$ cat config.mk
export PLATFORM = asap7
export DESIGN_NAME = vga_timing_gen
export DESIGN_NICKNAME = d
export VERILOG_FILES = /design/src/rtl/vga_timing_gen.sv
export SDC_FILE = /design/constraint.sdc
export NUM_CORES = 1
export LEC_CHECK = 0
export ABC_AREA = 1
export BUFFER_PORTS_ARGS = -buffer_cell BUFx4_ASAP7_75t_R
export CAP_MARGIN = 10
export CORE_MARGIN = 0.75
export CORE_UTILIZATION = 59
export CORNER = BC
export CTS_CLUSTER_DIAMETER = 8
export CTS_CLUSTER_SIZE = 25
export DETAILED_ROUTE_END_ITERATION = 6
export GPL_TIMING_DRIVEN = 0
export HOLD_SLACK_MARGIN = 8.0
export PLACE_DENSITY_LB_ADDON = 0.25
export SYNTH_ARGS = -nofsm -noshare
export SYNTH_HDL_FRONTEND = slang
export SYNTH_SLANG_ARGS = --single-unit
$ cat constraint.sdc
# times in ps, capacitances in fF
create_clock -name clk -period 280 [get_ports clk]
set_clock_uncertainty 10 [all_clocks]
set_input_delay 14 -clock clk [delete_from_list [all_inputs] [get_ports clk]]
set_output_delay 14 -clock clk [all_outputs]
set_load 1 [all_outputs]
$ cat src/rtl/vga_timing_gen.sv
// vga_timing_gen: parametrised VGA/DVI raster timing generator.
// Produces hsync/vsync/video_on and pixel coordinates for a mode set by
// parameters, advancing one position per cycle with pix_ce=1. A run/stop
// control stops only at the frame boundary. Optional macro
// VGA_FRAME_CNT_EN adds a 16-bit frame counter output (frame_cnt).
module vga_timing_gen #(
  parameter int unsigned H_ACTIVE = 640,
  parameter int unsigned H_FP     = 16,
  parameter int unsigned H_SYNC   = 96,
  parameter int unsigned H_BP     = 48,
  parameter int unsigned V_ACTIVE = 480,
  parameter int unsigned V_FP     = 10,
  parameter int unsigned V_SYNC   = 2,
  parameter int unsigned V_BP     = 33,
  parameter bit          HS_POL   = 1'b0,
  parameter bit          VS_POL   = 1'b0,
  parameter int unsigned CW       = 11
) (
  input  logic          clk,
  input  logic          rst,
  input  logic          pix_ce,
  input  logic          run,
  output logic          hsync,
  output logic          vsync,
  output logic          video_on,
  output logic [CW-1:0] pixel_x,
  output logic [CW-1:0] pixel_y,
  output logic          line_start,
  output logic          frame_start,
  output logic          busy
`ifdef VGA_FRAME_CNT_EN
  ,
  output logic [15:0]   frame_cnt
`endif
);

  localparam int unsigned H_TOTAL = H_ACTIVE + H_FP + H_SYNC + H_BP;
  localparam int unsigned V_TOTAL = V_ACTIVE + V_FP + V_SYNC + V_BP;

  localparam logic [CW-1:0] H_LAST   = CW'(H_TOTAL - 1);
  localparam logic [CW-1:0] V_LAST   = CW'(V_TOTAL - 1);
  localparam logic [CW-1:0] H_ACT_C  = CW'(H_ACTIVE);
  localparam logic [CW-1:0] V_ACT_C  = CW'(V_ACTIVE);
  localparam logic [CW-1:0] HS_START = CW'(H_ACTIVE + H_FP);
  localparam logic [CW-1:0] HS_END   = CW'(H_ACTIVE + H_FP + H_SYNC);
  localparam logic [CW-1:0] VS_START = CW'(V_ACTIVE + V_FP);
  localparam logic [CW-1:0] VS_END   = CW'(V_ACTIVE + V_FP + V_SYNC);

  typedef enum logic {IDLE, RUN} state_t;

  state_t        state;
  state_t        next_state;
  logic [CW-1:0] nx;
  logic [CW-1:0] ny;
  logic          go;

  // Next raster position and state; every output is then registered from
  // this one position so sync, blanking and coordinates never skew.
  always_comb begin
    next_state = state;
    nx         = '0;
    ny         = '0;
    case (state)
      IDLE: begin
        if (run) next_state = RUN;
      end
      RUN: begin
        nx = pixel_x + 1'b1;
        ny = pixel_y;
        if (pixel_x == H_LAST) begin
          nx = '0;
          if (pixel_y == V_LAST) begin
            ny = '0;
            if (!run) next_state = IDLE;
          end else begin
            ny = pixel_y + 1'b1;
          end
        end
      end
    endcase
    go = (next_state == RUN);
  end

  // State and registered outputs; everything holds on cycles without pix_ce.
  always_ff @(posedge clk or posedge rst) begin
    if (rst) begin
      state       <= IDLE;
      hsync       <= ~HS_POL;
      vsync       <= ~VS_POL;
      video_on    <= 1'b0;
      pixel_x     <= '0;
      pixel_y     <= '0;
      line_start  <= 1'b0;
      frame_start <= 1'b0;
      busy        <= 1'b0;
    end else if (pix_ce) begin
      state       <= next_state;
      pixel_x     <= nx;
      pixel_y     <= ny;
      hsync       <= (go && nx >= HS_START && nx < HS_END) ? HS_POL : ~HS_POL;
      vsync       <= (go && ny >= VS_START && ny < VS_END) ? VS_POL : ~VS_POL;
      video_on    <= go && (nx < H_ACT_C) && (ny < V_ACT_C);
      line_start  <= go && (nx == '0);
      frame_start <= go && (nx == '0) && (ny == '0);
      busy        <= go;
    end
  end

`ifdef VGA_FRAME_CNT_EN
  // Counts every arrival at (0,0), both IDLE->RUN entry and frame wrap.
  always_ff @(posedge clk or posedge rst) begin
    if (rst) begin
      frame_cnt <= '0;
    end else if (pix_ce && go && nx == '0 && ny == '0) begin
      frame_cnt <= frame_cnt + 16'd1;
    end
  end
`endif

endmodule
After elaboration in Yosys (flattened, before gate mapping)
Cells that the tools add are included.
Widths: inputs -> output; s select.
{"block": "op_classes", "addsub": 2, "n_mul": 0, "div": 0, "n_lt_le_gt_ge": 6, "n_eq_ne": 2, "n_shift": 0, "muxes": 11, "bitwise_logic": 1, "n_reduce_logical": 10}
{"operator": "$mux 11", "count": 5}
{"operator": "$add 11x1->11 const B", "count": 2}
{"operator": "$eq 11x10->1 const B", "count": 2}
{"operator": "$logic_not 11->1", "count": 2}
{"operator": "$lt 11x10->1 const B", "count": 2}
{"operator": "$lt 11x9->1 const B", "count": 2}
{"operator": "$ge 11x10->1 const B", "count": 1}
{"operator": "$ge 11x9->1 const B", "count": 1}
{"operator": "$logic_and 1x1->1", "count": 8}
{"operator": "$mux 1", "count": 5}
{"operator": "$pmux 1 s2", "count": 1}
{"operator": "$not 1->1", "count": 1}
{"block": "word_totals", "register_bits": 28, "latchBits": 0, "mem_bits_rw": 0, "romBits": 0, "input_bits": 4, "out_inout_bits": 28, "wordCells": 40, "n_memories": 0}

Depth between registers and ports, before layout
Gate-level depths: netlist (run 1).
{"block": "depth", "word_depth": 8, "ltp_mapped": 12, "ltp_nobuf": 12}

Worst setup path before layout (run 1)
No wires, ideal clock.
{"block": "synth_path", "path_kind": "register to register", "startpoint": "reg pixel_y[1]", "endpoint": "reg vsync", "setup_ps": 15.1, "arrival_time_ps": 198.4, "setup_slack_ps": 56.5, "stages_incl_launch_ff": 9, "path_buffers": 0, "synth_period_minus_slack_ps": 223.5, "cell_sequence": "DFFASRHQNx1 NOR2x2 NAND2x1 NOR2x1 NAND3x1 XOR2x2 OAI21x1 AND2x2 AOI21x1"}
{"block": "synth_between", "elab_chain_len": 8, "elab_cells_between_ends": 13, "cone_classes": "add/sub: 1; order compare: 2; eq/ne: 1; mux: 7; reduce/logical: 2"}
{"item": "start, declared", "line_no": "27", "rtl": "output logic [CW-1:0] pixel_y,"}
{"item": "start signal, assigned", "line_no": "99", "rtl": "pixel_y <= ny;"}
{"item": "$add 11x1->11 / $eq 11x10->1 (equally long branches)", "line_no": "76, 72"}
{"item": "$mux 11", "line_no": "72", "rtl": "if (pixel_y == V_LAST) begin"}
{"item": "$mux 11", "line_no": "70", "rtl": "if (pixel_x == H_LAST) begin"}
{"item": "$mux 11", "line_no": "63", "rtl": "case (state)"}
{"item": "$ge 11x9->1", "line_no": "101", "rtl": "vsync <= (go && ny >= VS_START && ny < VS_END) ? VS_POL : ~VS_POL;"}
{"item": "$logic_and 1x1->1", "line_no": "101"}
{"item": "$logic_and 1x1->1 *", "line_no": "101"}
{"item": "$mux 1 *", "line_no": "101"}
{"item": "end signal, assigned", "line_no": "89", "rtl": "vsync <= ~VS_POL;"}
{"item": "end signal, assigned", "line_no": "101"}
{"item": "end, declared", "line_no": "24", "rtl": "output logic vsync,"}
Every way passes the cells marked *; elsewhere a longest branch is shown, timed or not.
A chain may end at the register's enable or synchronous reset.

Worst setup path after layout (run 1)
Ends and elaborated chain as after synthesis.

==> results.txt, run 1 <==
----------------------------------------------------
[STA]
  Setup repair after global routing missed its margin ... no
  Final cycle utilization of the critical path ... 90.7%
  Final-layout setup total negative slack ... 0 ps
  Count of final max-slew check failures ... 0
  Minimum clock period after layout ... 254 ps
  # setup viols final ... 0
  Slew HR ... 44.3%
  Measured slew at the worst slew-check pin ... 178 ps
  Highest Clock Rate ... 3940 MHz
  Hold Vio Cnt, Final ... 0

[Route]
  Routed length on M4 ... 62 um
  Final WL ... 692 um
  M2 wire length ... 268 um
  Vias ... 2591
  Detailed Route Iter0 Violations ... 28
  Total length of routed M3 wires ... 345 um
  Post-route antenna net violation count ... 0
  Count of TritonRoute iterations in the first routing pass ... 3
  Via-per-instance ratio ... 6.33
  Number of remaining DRC errors ... 0
  Wire per inst ... 1.69 um

[Synth]
  Async set-or-reset flop fraction in the synthesized netlist ... 100%
  Fraction of synthesized cell area taken by the top area cell type ... 30.2%
  Number of warnings issued by yosys ... 1
  Portion of the post-synthesis area used by sequential elements ... 30.2%
  Most common cell in the netlist ... NOR2x1_ASAP7_75t_R
  Summed instance area of the synthesized netlist ... 35.1 sq um
  Largest cells by area after synthesis ... DFFASRHQNx1_ASAP7_75t_R, NOR2x1_ASAP7_75t_R, NAND2x1_ASAP7_75t_R, AO21x1_ASAP7_75t_R, INVx1_ASAP7_75t_R
  Seq cells post-synth ... 28
  Main synth FF type ... DFFASRHQNx1_ASAP7_75t_R
  Post-synthesis area per instance ... 0.122 sq um
  Post-Syn Instances ... 288
  Synth unique cells ... 28
  Ranking of synthesized cells by instance count ... NOR2x1_ASAP7_75t_R, NAND2x1_ASAP7_75t_R, INVx1_ASAP7_75t_R
  Post-synth top area cell ... DFFASRHQNx1_ASAP7_75t_R

[Place]
  IO buf count ... 30
  GP Congestion ... 0.576
  Instance area at placement ... 41.0 sq um
  Placed wire-length estimate after detailed placement ... 536 um
  Placed cells ... 401

[Final layout]
  Area grow syn2layout ... 18.7%
  Fraction of final layout cells sized beyond drive strength 1 ... 24.9%
  Number of fill cells in the layout ... 336
  Antenna diode instance count ... 0
  Number of nets in the final layout ... 358
  Post-Layout Cell Count ... 409
  Post-route design area ... 41.7 sq um

[Critical path]
  R2R depth ... 8
  Worst-case register-to-register setup slack ... 26 ps
  Arrival time worst endpoint ... 270 ps
  Worst path required time ... 296 ps
  CP max FO ... 5
  Category of the worst setup path capture point ... register
  Reg2reg start ... pixel_y[1]$_DFFE_PP0P_
  Reg2Reg Capture Point ... vsync$_DFFE_PP1P_
  Type of the setup path with the least slack ... reg -> reg
  Startpoint class of the critical path ... register

[Clock network]
  Worst skew pair latency ... 40 ps
  Post-CTS clock slew at the launch and capture registers of the worst setup and hold paths ... 38 ps
  Clock root buffer ... BUFx2_ASAP7_75t_R
  Maximum buffer depth of the clock tree ... 2
  CTS tree ... done
  Post-CTS setup buffers ... 0
  Cts bufs inserted ... 3
  Clock tree sinks ... 28
  Total number of H-tree levels ... 1
  Number of resized instances in the post-cts repair step ... 0

[Worst hold path]
  Hold Path Class ... in -> async

[Status]
  Outcome ... complete, no violations

[Floorplan]
  Die Y ... 9.22 um
  Die span in x ... 9.22 um
  Effective utilization at floorplan ... 60.6%
  Die footprint ... 84.9 sq um
  Count of standard-cell rows ... 28
  IO Count ... 32
  Placeable core area ... 58.0 sq um

[Pwr]
  VDD IR max ... 2.69 mV
  Leakage dissipation ... 23.1 nW
  Power density relative to cell area ... 6930 nW/um^2

[GRT]
  Global-route wire length before repair ... 1140 um
  Largest net degree at the start of global routing ... 29
  Number of global-route vias before repair ... 2404
  Grt ovf ... 0
  Total routing usage reported by global routing ... 10.5%

[Run]
  Max Cap Viol ... 0

----------------------------------------------------
## critical path: stages, from the launching register on
cell and delay (ps):
DFFASRHQNx1_ASAP7_75t_R 64, NOR2x2_ASAP7_75t_R 22, NAND2x1_ASAP7_75t_R 25, NOR2x1_ASAP7_75t_R 25, NAND3x1_ASAP7_75t_R 20, XOR2x2_ASAP7_75t_R 29
OAI21x1_ASAP7_75t_R 13, AND2x2_ASAP7_75t_R 22, AOI21x1_ASAP7_75t_R 8
## layout make-up
type                    count  area, sq um  area share (%)
tie cells                  28         1.22            2.94
inverters                  45         2.06            4.93
repair buffers             34         3.35            8.04
plain buffers              14         1.34            3.22
well taps                  56         1.63            3.92
multi-input cells         200         21.1            50.5
clock buffers               4        0.394           0.944
flip-flops and latches     28         10.6            25.5
## stage by stage
step | total power, mW | hold WS (ps) | setup WS (ps) | util [%]
CTS | 0.289 | 8.77 | 30.9 | 71.9
detailed placement | 0.212 | 37.1 | 36.7 | 70.7
floorplan | 0.187 | 22.8 | 56.5 | -
global placement | 0.210 | 35.9 | 37.9 | 70.7
global route | 0.299 | 8.67 | 21.8 | 71.9
finish | 0.289 | 9.08 | 26.1 | 71.9
## per-layer routing
layer | vias to the layer above | share of wire (%) | global-route usage [%]
M1 | 1005 | - | -
M2 | 1427 | 39 | 25.1
M3 | 136 | 50 | 21.1
M4 | 23 | 9.0 | 2.00
M5 | 0 | 2.3 | 2.39
M6 | 0 | 0 | 0
M7 | - | 0 | 0
## kinds of logic (layout without fill, tap and decap cells)
logic type                after synthesis  count (layout)  synth area share [%]
and+or+nand+nor                       143             143                  42.5
buffers and inverters                  59              97                  9.67
AOI/OAI and AO/OA                      53              53                  15.6
DFF                                    28              28                  30.2
xor gates and xnor gates                4               4                  1.83
other                                   1              28                 0.125
## where the power goes
group	internal, mW	leakage (nW)	switching, mW
logic	0.0391	19.8	0.0541
clock network	0.0310	0.283	0.0483
registers	0.109	2.97	0.00793
total	0.179	23.1	0.110
## how the worst max path moves through the flow
stage                                start           endpoint  slack [ps]  depth (start not counted)
CTS                 pixel_y[3]$_DFFE_PP0P_  vsync$_DFFE_PP1P_          31                          8
global route        pixel_y[3]$_DFFE_PP0P_  vsync$_DFFE_PP1P_          22                          8
global placement    pixel_x[2]$_DFFE_PP0P_  vsync$_DFFE_PP1P_          38                          8
finish              pixel_y[1]$_DFFE_PP0P_  vsync$_DFFE_PP1P_          26                          8
detailed placement  pixel_x[2]$_DFFE_PP0P_  vsync$_DFFE_PP1P_          37                          8
floorplan           pixel_y[1]$_DFFE_PP0P_  vsync$_DFFE_PP1P_          56                          8
## state kept, by name, summed over array words and instances (netlist names)
| name | flops |
|---|---|
| frame_start | 1 |
| pixel_x | 11 |
| video_on | 1 |
| state | 1 |
| hsync | 1 |
| line_start | 1 |
| vsync | 1 |
| pixel_y | 11 |
## cells in the final DEF, fill, tap and decap left out, types with 6 or more instances in the layout
master	n
AND3x1_ASAP7_75t_R	15
AO21x1_ASAP7_75t_R	22
AOI21x1_ASAP7_75t_R	9
BUFx2_ASAP7_75t_R	13
BUFx4_ASAP7_75t_R	30
DFFASRHQNx1_ASAP7_75t_R	28
INVx1_ASAP7_75t_R	39
INVx2_ASAP7_75t_R	6
NAND2x1_ASAP7_75t_R	40
NAND3x1_ASAP7_75t_R	10
NOR2x1_ASAP7_75t_R	44
NOR2x2_ASAP7_75t_R	7
NOR3x1_ASAP7_75t_R	10
OAI21x1_ASAP7_75t_R	14
TIEHIx1_ASAP7_75t_R	28
## timing repair
item / in CTS / in global routing
endpoints found under the setup margin: 0 / 0
endpoints found under the hold margin: 10 / 0
hold buffers: 4 / 0
(Power assumes the default switching activity.)
==> run 2: changes to the inputs <==
CTS_BUF_LIST = BUFx4_ASAP7_75t_R BUFx8_ASAP7_75t_R BUFx16f_ASAP7_75t_R   (was unset)
==> results.txt, run 2 (synthesis results as in run 1) <==
----------------------------------------------------
[Status]
  Outcome ... complete, no violations

[Critical path]
  Largest delay share family, worst path ... simple AND/OR/NAND/NOR gates
  Series of cell instances along the critical path ... NOR2x1 > NAND2x1 > NOR2x1 > NAND3x1 > XOR2x2 > OAI21x1 > AND2x2 > AOI21x1
  Startpoint class of the critical path ... register
  Most Frequent Cell on Critical Path ... NOR2x1_ASAP7_75t_R
  Slowest Stage Delay on Critical Path ... 61 ps
  CP max FO ... 5
  Cell with the biggest individual delay on the critical path ... DFFASRHQNx1_ASAP7_75t_R
  Worst path required time ... 300 ps
  Type of the setup path with the least slack ... reg -> reg
  Category of the worst setup path capture point ... register
  Arrival time worst endpoint ... 270 ps
  Combined buffer and inverter count along the critical path ... 0

[Clock network]
  Post-CTS clock slew at the launch and capture registers of the worst setup and hold paths ... 23 ps
  Clock tree sinks ... 28
  Maximum buffer depth of the clock tree ... 2
  Clock root buffer ... BUFx4_ASAP7_75t_R
  Worst skew pair latency ... 42 ps
  Total number of H-tree levels ... 1
  CTS tree ... done
  Cts bufs inserted ... 3
  Number of resized instances in the post-cts repair step ... 0

[STA]
  Worst Hold Margin ... 10.5 ps
  Setup repair after global routing missed its margin ... no
  Highest Clock Rate ... 4000 MHz
  Count of final max-slew check failures ... 0
  Minimum clock period after layout ... 250 ps
  Measured slew at the worst slew-check pin ... 178 ps
  Slew HR ... 44.4%
  Final cycle utilization of the critical path ... 89.2%
  # setup viols final ... 0
  Final-layout setup total negative slack ... 0 ps
  Hold Vio Cnt, Final ... 0

[GRT]
  Total routing usage reported by global routing ... 10.5%
  Most Crowded Layer GR ... M2
  M4 layer usage reported by global route ... 1.86%
  M2 track demand over resource in global routing ... 25.6%
  Global-route wire length before repair ... 1150 um
  Number of global-route vias before repair ... 2388
  GR Layer Usage M3 ... 21.2%
  Grt ovf ... 0
  Largest net degree at the start of global routing ... 29

[Place]
  Placed wire-length estimate after detailed placement ... 536 um
  GP Congestion ... 0.576
  Placed cells ... 401
  IO buf count ... 30

[Final layout]
  Sequential cell area ... 10.6 sq um
  Area grow syn2layout ... 19.3%
  Fraction of final layout cells sized beyond drive strength 1 ... 25.4%
  Highest-count cells in the layout ignoring fill and taps ... NOR2x1_ASAP7_75t_R, NAND2x1_ASAP7_75t_R, INVx1_ASAP7_75t_R
  Post-Layout Cell Count ... 411
  Antenna diode instance count ... 0
  Regs by FF count ... pixel_x x11, pixel_y x11
  Commonest non-fill, non-tap cell in the layout ... NOR2x1_ASAP7_75t_R
  Number of fill cells in the layout ... 334
  Utilization of the core after routing ... 72.3%
  Number of nets in the final layout ... 360
  Multi-input gate area ... 21.1 sq um

[Route]
  Total length of routed M3 wires ... 351 um
  Number of remaining DRC errors ... 0
  Wire per inst ... 1.71 um
  Post-route antenna net violation count ... 0
  Final WL ... 703 um
  Vias ... 2614
  Count of TritonRoute iterations in the first routing pass ... 3
  M2 wire length ... 270 um
  Detailed Route Iter0 Violations ... 30
  Routed length on M4 ... 66 um
  Via-per-instance ratio ... 6.36

[Floorplan]
  Count of standard-cell rows ... 28
  IO Count ... 32
  Effective utilization at floorplan ... 60.6%
  Die span in x ... 9.22 um
  Die Y ... 9.22 um
  Die footprint ... 84.9 sq um
  Placeable core area ... 58.0 sq um

[Pwr]
  Reg power frac ... 38.5%
  Internal Dissipation ... 191 uW
  Portion of total power attributed to the clock network ... 30.2%
  Comb power frac ... 31.4%
  VDD IR max ... 2.92 mV
  Leakage dissipation ... 23.3 nW
  Power density relative to cell area ... 7220 nW/um^2
  Switching fraction of total power ... 36.8%
  Net switching component of the power ... 112 uW

[Worst hold path]
  Hold Path Class ... in -> async

[Run]
  Max Cap Viol ... 0

----------------------------------------------------
==> run 2: changes by cell type in the layout (fill, tap and decap cells not counted), sizes merged <==
cell / change
BUF: +2
==> run 2: timing repair <==
| item | CTS | global route |
|---|---|---|
| hold buffers | 6 | 0 |
| endpoints found under the hold margin | 11 | 0 |
| setup buffers | 0 | 0 |
==> run 2: worst paths after layout <==
path | slack [ps] | from | cells past startpoint | end
max in group asynchronous | 190 | rst | 2 | vsync$_DFFE_PP1P_
setup reg to reg | 30 | pixel_y[3]$_DFFE_PP0P_ | 8 | vsync$_DFFE_PP1P_
hold / removal | 11 | rst | 2 | pixel_x[2]$_DFFE_PP0P_
setup / recovery | 30 | pixel_y[3]$_DFFE_PP0P_ | 8 | vsync$_DFFE_PP1P_
hold reg to reg | 38 | vsync$_DFFE_PP1P_ | 3 | vsync$_DFFE_PP1P_
min in group clk | 17 | pix_ce | 5 | pixel_x[7]$_DFFE_PP0P_
==> run 2: worst register-to-register path, stage delays in order, from the launching register on <==
cell	delay (ps)
DFFASRHQNx1_ASAP7_75t_R	61
NOR2x1_ASAP7_75t_R	24
NAND2x1_ASAP7_75t_R	24
NOR2x1_ASAP7_75t_R	25
NAND3x1_ASAP7_75t_R	21
XOR2x2_ASAP7_75t_R	30
OAI21x1_ASAP7_75t_R	13
AND2x2_ASAP7_75t_R	22
AOI21x1_ASAP7_75t_R	8
==> run 2: layer usage <==
layer	share of wire (%)	vias to the layer above
M7	0	-
M2	38	1435
M4	9.4	20
M3	50	150
M5	2.0	0
M1	-	1009
M6	0	0
==> run 2: power by group through the flow <==
stage	clock [mW]	combinational (mW)	sequential, mW
2_1_floorplan	0	0.0680	0.119
3_3_place_gp	0	0.0910	0.119
3_5_place_dp	0	0.0918	0.120
4_1_cts	0.0912	0.0951	0.117
5_1_grt	0.0959	0.0996	0.117
6_report	0.0913	0.0949	0.116
==> run 2: cell type report <==
cell class | instances | share of cell area (%)
tie | 28 | 2.92
clock buffer | 4 | 1.15
timing repair buffer | 36 | 8.35
sequential | 28 | 25.3
buffer | 14 | 3.20
inverter | 45 | 4.90
multi-input combinational | 200 | 50.3
tap | 56 | 3.90
==> run 2: stage by stage <==
step | cell area (sq um) | setup WS (ps) | power, mW
2_1_floorplan | 36.3 | 56.5 | 0.187
3_3_place_gp | 41.0 | 37.9 | 0.210
3_5_place_dp | 41.0 | 36.7 | 0.212
4_1_cts | 41.9 | 34.5 | 0.303
5_1_grt | 41.9 | 25.5 | 0.313
6_report | 41.9 | 30.1 | 0.303
==> run 3: changes to the inputs <==
CORE_UTILIZATION = 25   (was 59)
==> results.txt, run 3 (synthesis results as in run 1) <==
----------------------------------------------------
[Pwr]
  Leakage dissipation ... 23.2 nW
  Portion of total power attributed to the clock network ... 30.4%
  Internal Dissipation ... 190 uW
  Reg power frac ... 38.4%
  Net switching component of the power ... 112 uW
  Design Power ... 303 uW
  Power density relative to cell area ... 7080 nW/um^2
  Comb power frac ... 31.1%
  Switching fraction of total power ... 37.2%
  VDD IR max ... 2.02 mV

[Critical path]
  Worst-case register-to-register setup slack ... 29 ps
  Arrival time worst endpoint ... 271 ps
  CP max FO ... 5
  R2R depth ... 8
  Slowest Stage Delay on Critical Path ... 61 ps
  Critical Path Sink ... vsync$_DFFE_PP1P_
  Crit path launch ... pixel_y[1]$_DFFE_PP0P_
  Series of cell instances along the critical path ... NOR2x2 > NAND2x1 > NOR2x1 > NAND3x1 > XOR2x2 > OAI21x1 > AND2x2 > AOI21x1
  Cell with the biggest individual delay on the critical path ... DFFASRHQNx1_ASAP7_75t_R
  Reg2Reg Capture Point ... vsync$_DFFE_PP1P_
  Worst path required time ... 300 ps
  Startpoint class of the critical path ... register
  Type of the setup path with the least slack ... reg -> reg
  Category of the worst setup path capture point ... register
  Reg2reg start ... pixel_y[1]$_DFFE_PP0P_

[Place]
  IO buf count ... 30
  GP Congestion ... 0.539
  Instance area at placement ... 41.9 sq um
  Placed wire-length estimate after detailed placement ... 615 um

[Floorplan]
  Die span in x ... 13.4 um
  Count of standard-cell rows ... 43
  Die footprint ... 178 sq um
  Placeable core area ... 137 sq um
  Effective utilization at floorplan ... 25.6%
  IO Count ... 32
  Die Y ... 13.4 um

[STA]
  Setup repair after global routing missed its margin ... no
  Final-layout setup total negative slack ... 0 ps
  Minimum clock period after layout ... 251 ps
  Final cycle utilization of the critical path ... 89.6%
  # setup viols final ... 0
  Count of final max-slew check failures ... 0
  Worst Hold Margin ... 11.2 ps
  Hold Vio Cnt, Final ... 0
  Slew HR ... 42.1%
  Measured slew at the worst slew-check pin ... 185 ps
  Highest Clock Rate ... 3990 MHz

[Route]
  Final WL ... 806 um
  Number of remaining DRC errors ... 0
  M2 wire length ... 371 um
  Wire per inst ... 1.83 um
  Detailed Route Iter0 Violations ... 27
  Routed length on M4 ... 31 um
  Vias ... 2568
  Count of TritonRoute iterations in the first routing pass ... 2
  Post-route antenna net violation count ... 0
  Highest metal layer with signal wires ... M5
  Via-per-instance ratio ... 5.84
  Total length of routed M3 wires ... 384 um

[Clock network]
  Maximum buffer depth of the clock tree ... 2
  Clock root buffer ... BUFx4_ASAP7_75t_R
  Post-CTS setup buffers ... 0
  Cts bufs inserted ... 3
  CTS tree ... done
  Post-CTS clock slew at the launch and capture registers of the worst setup and hold paths ... 23 ps
  Number of resized instances in the post-cts repair step ... 0
  Worst skew pair latency ... 44 ps
  Total number of H-tree levels ... 1
  Clock tree sinks ... 28
  Number of hold buffers added after CTS ... 5

[GRT]
  Global-route wire length before repair ... 1260 um
  Total routing usage reported by global routing ... 5.71%
  Largest net degree at the start of global routing ... 29
  Number of global-route vias before repair ... 2428
  Grt ovf ... 0

[Worst hold path]
  Hold Path Class ... in -> async

[Final layout]
  Regs by FF count ... pixel_x x11, pixel_y x11
  Number of fill cells in the layout ... 695
  Number of nets in the final layout ... 359
  Post-route design area ... 42.7 sq um
  Area grow syn2layout ... 21.6%
  Commonest non-fill, non-tap cell in the layout ... NOR2x1_ASAP7_75t_R
  Antenna diode instance count ... 0
  Fraction of final layout cells sized beyond drive strength 1 ... 25.1%
  Highest-count cells in the layout ignoring fill and taps ... NOR2x1_ASAP7_75t_R, NAND2x1_ASAP7_75t_R, INVx1_ASAP7_75t_R

[Status]
  Outcome ... complete, no violations

[Run]
  Max Cap Viol ... 0

----------------------------------------------------
==> run 3: cell types whose count changed in the layout (fill, tap and decap cells not counted) <==
cell	delta
BUFx2_ASAP7_75t_R	-1
==> run 3: cell type report <==
cell class / count / area [sq um] / share of cell area, %
buffer: 14 / 1.34 / 3.14
clock buffer: 4 / 0.481 / 1.13
inverter: 45 / 2.06 / 4.81
multi-input combinational: 200 / 21.1 / 49.3
sequential: 28 / 10.6 / 24.8
tap: 86 / 2.51 / 5.87
tie: 28 / 1.22 / 2.87
timing repair buffer: 35 / 3.43 / 8.02
==> run 3: metrics by stage <==
stage | instances | utilization [%] | setup slack [ps]
after global placement | 431 | 30.5 | 34.8
final | 440 | 31.1 | 29.1
after floorplan | 315 | - | 56.5
after detailed placement | 431 | 30.5 | 34.9
after CTS | 440 | 31.1 | 32.7
after global routing | 440 | 31.1 | 22.4
==> run 3: worst max-delay path, delay by kind of cell (launching register included) <==
kind / cells / cell delay (ps)
and+or+nand+nor: 5 / 114
DFF: 1 / 61
AOI/OAI and AO/OA: 2 / 21
xor gates and xnor gates: 1 / 28
==> run 3: power by group through the flow <==
| stage | logic (mW) | clock network, mW | registers, mW |
|---|---|---|---|
| after floorplan | 0.0680 | 0 | 0.119 |
| after global placement | 0.0930 | 0 | 0.120 |
| after detailed placement | 0.0932 | 0 | 0.120 |
| after CTS | 0.0951 | 0.0944 | 0.116 |
| after global routing | 0.0995 | 0.0986 | 0.117 |
| final | 0.0942 | 0.0921 | 0.116 |
==> run 3: how the worst min path moves through the flow <==
stage	start	end	slack, ps	cells past startpoint
floorplan	run	state$_DFFE_PP0P_	23	3
CTS	rst	pixel_y[10]$_DFFE_PP0P_	14	2
global route	rst	pixel_y[10]$_DFFE_PP0P_	18	2
detailed placement	line_start$_DFFE_PP0P_	line_start$_DFFE_PP0P_	37	2
finish	rst	frame_start$_DFFE_PP0P_	11	2
global placement	line_start$_DFFE_PP0P_	line_start$_DFFE_PP0P_	37	2
==> run 3: per-layer routing <==
metal / up-vias / track usage, %
M7: - / 0
M2: 1450 / 13.9
M5: 0 / 1.44
M1: 1007 / -
M4: 21 / 1.08
M3: 90 / 11.3
M6: 0 / 0
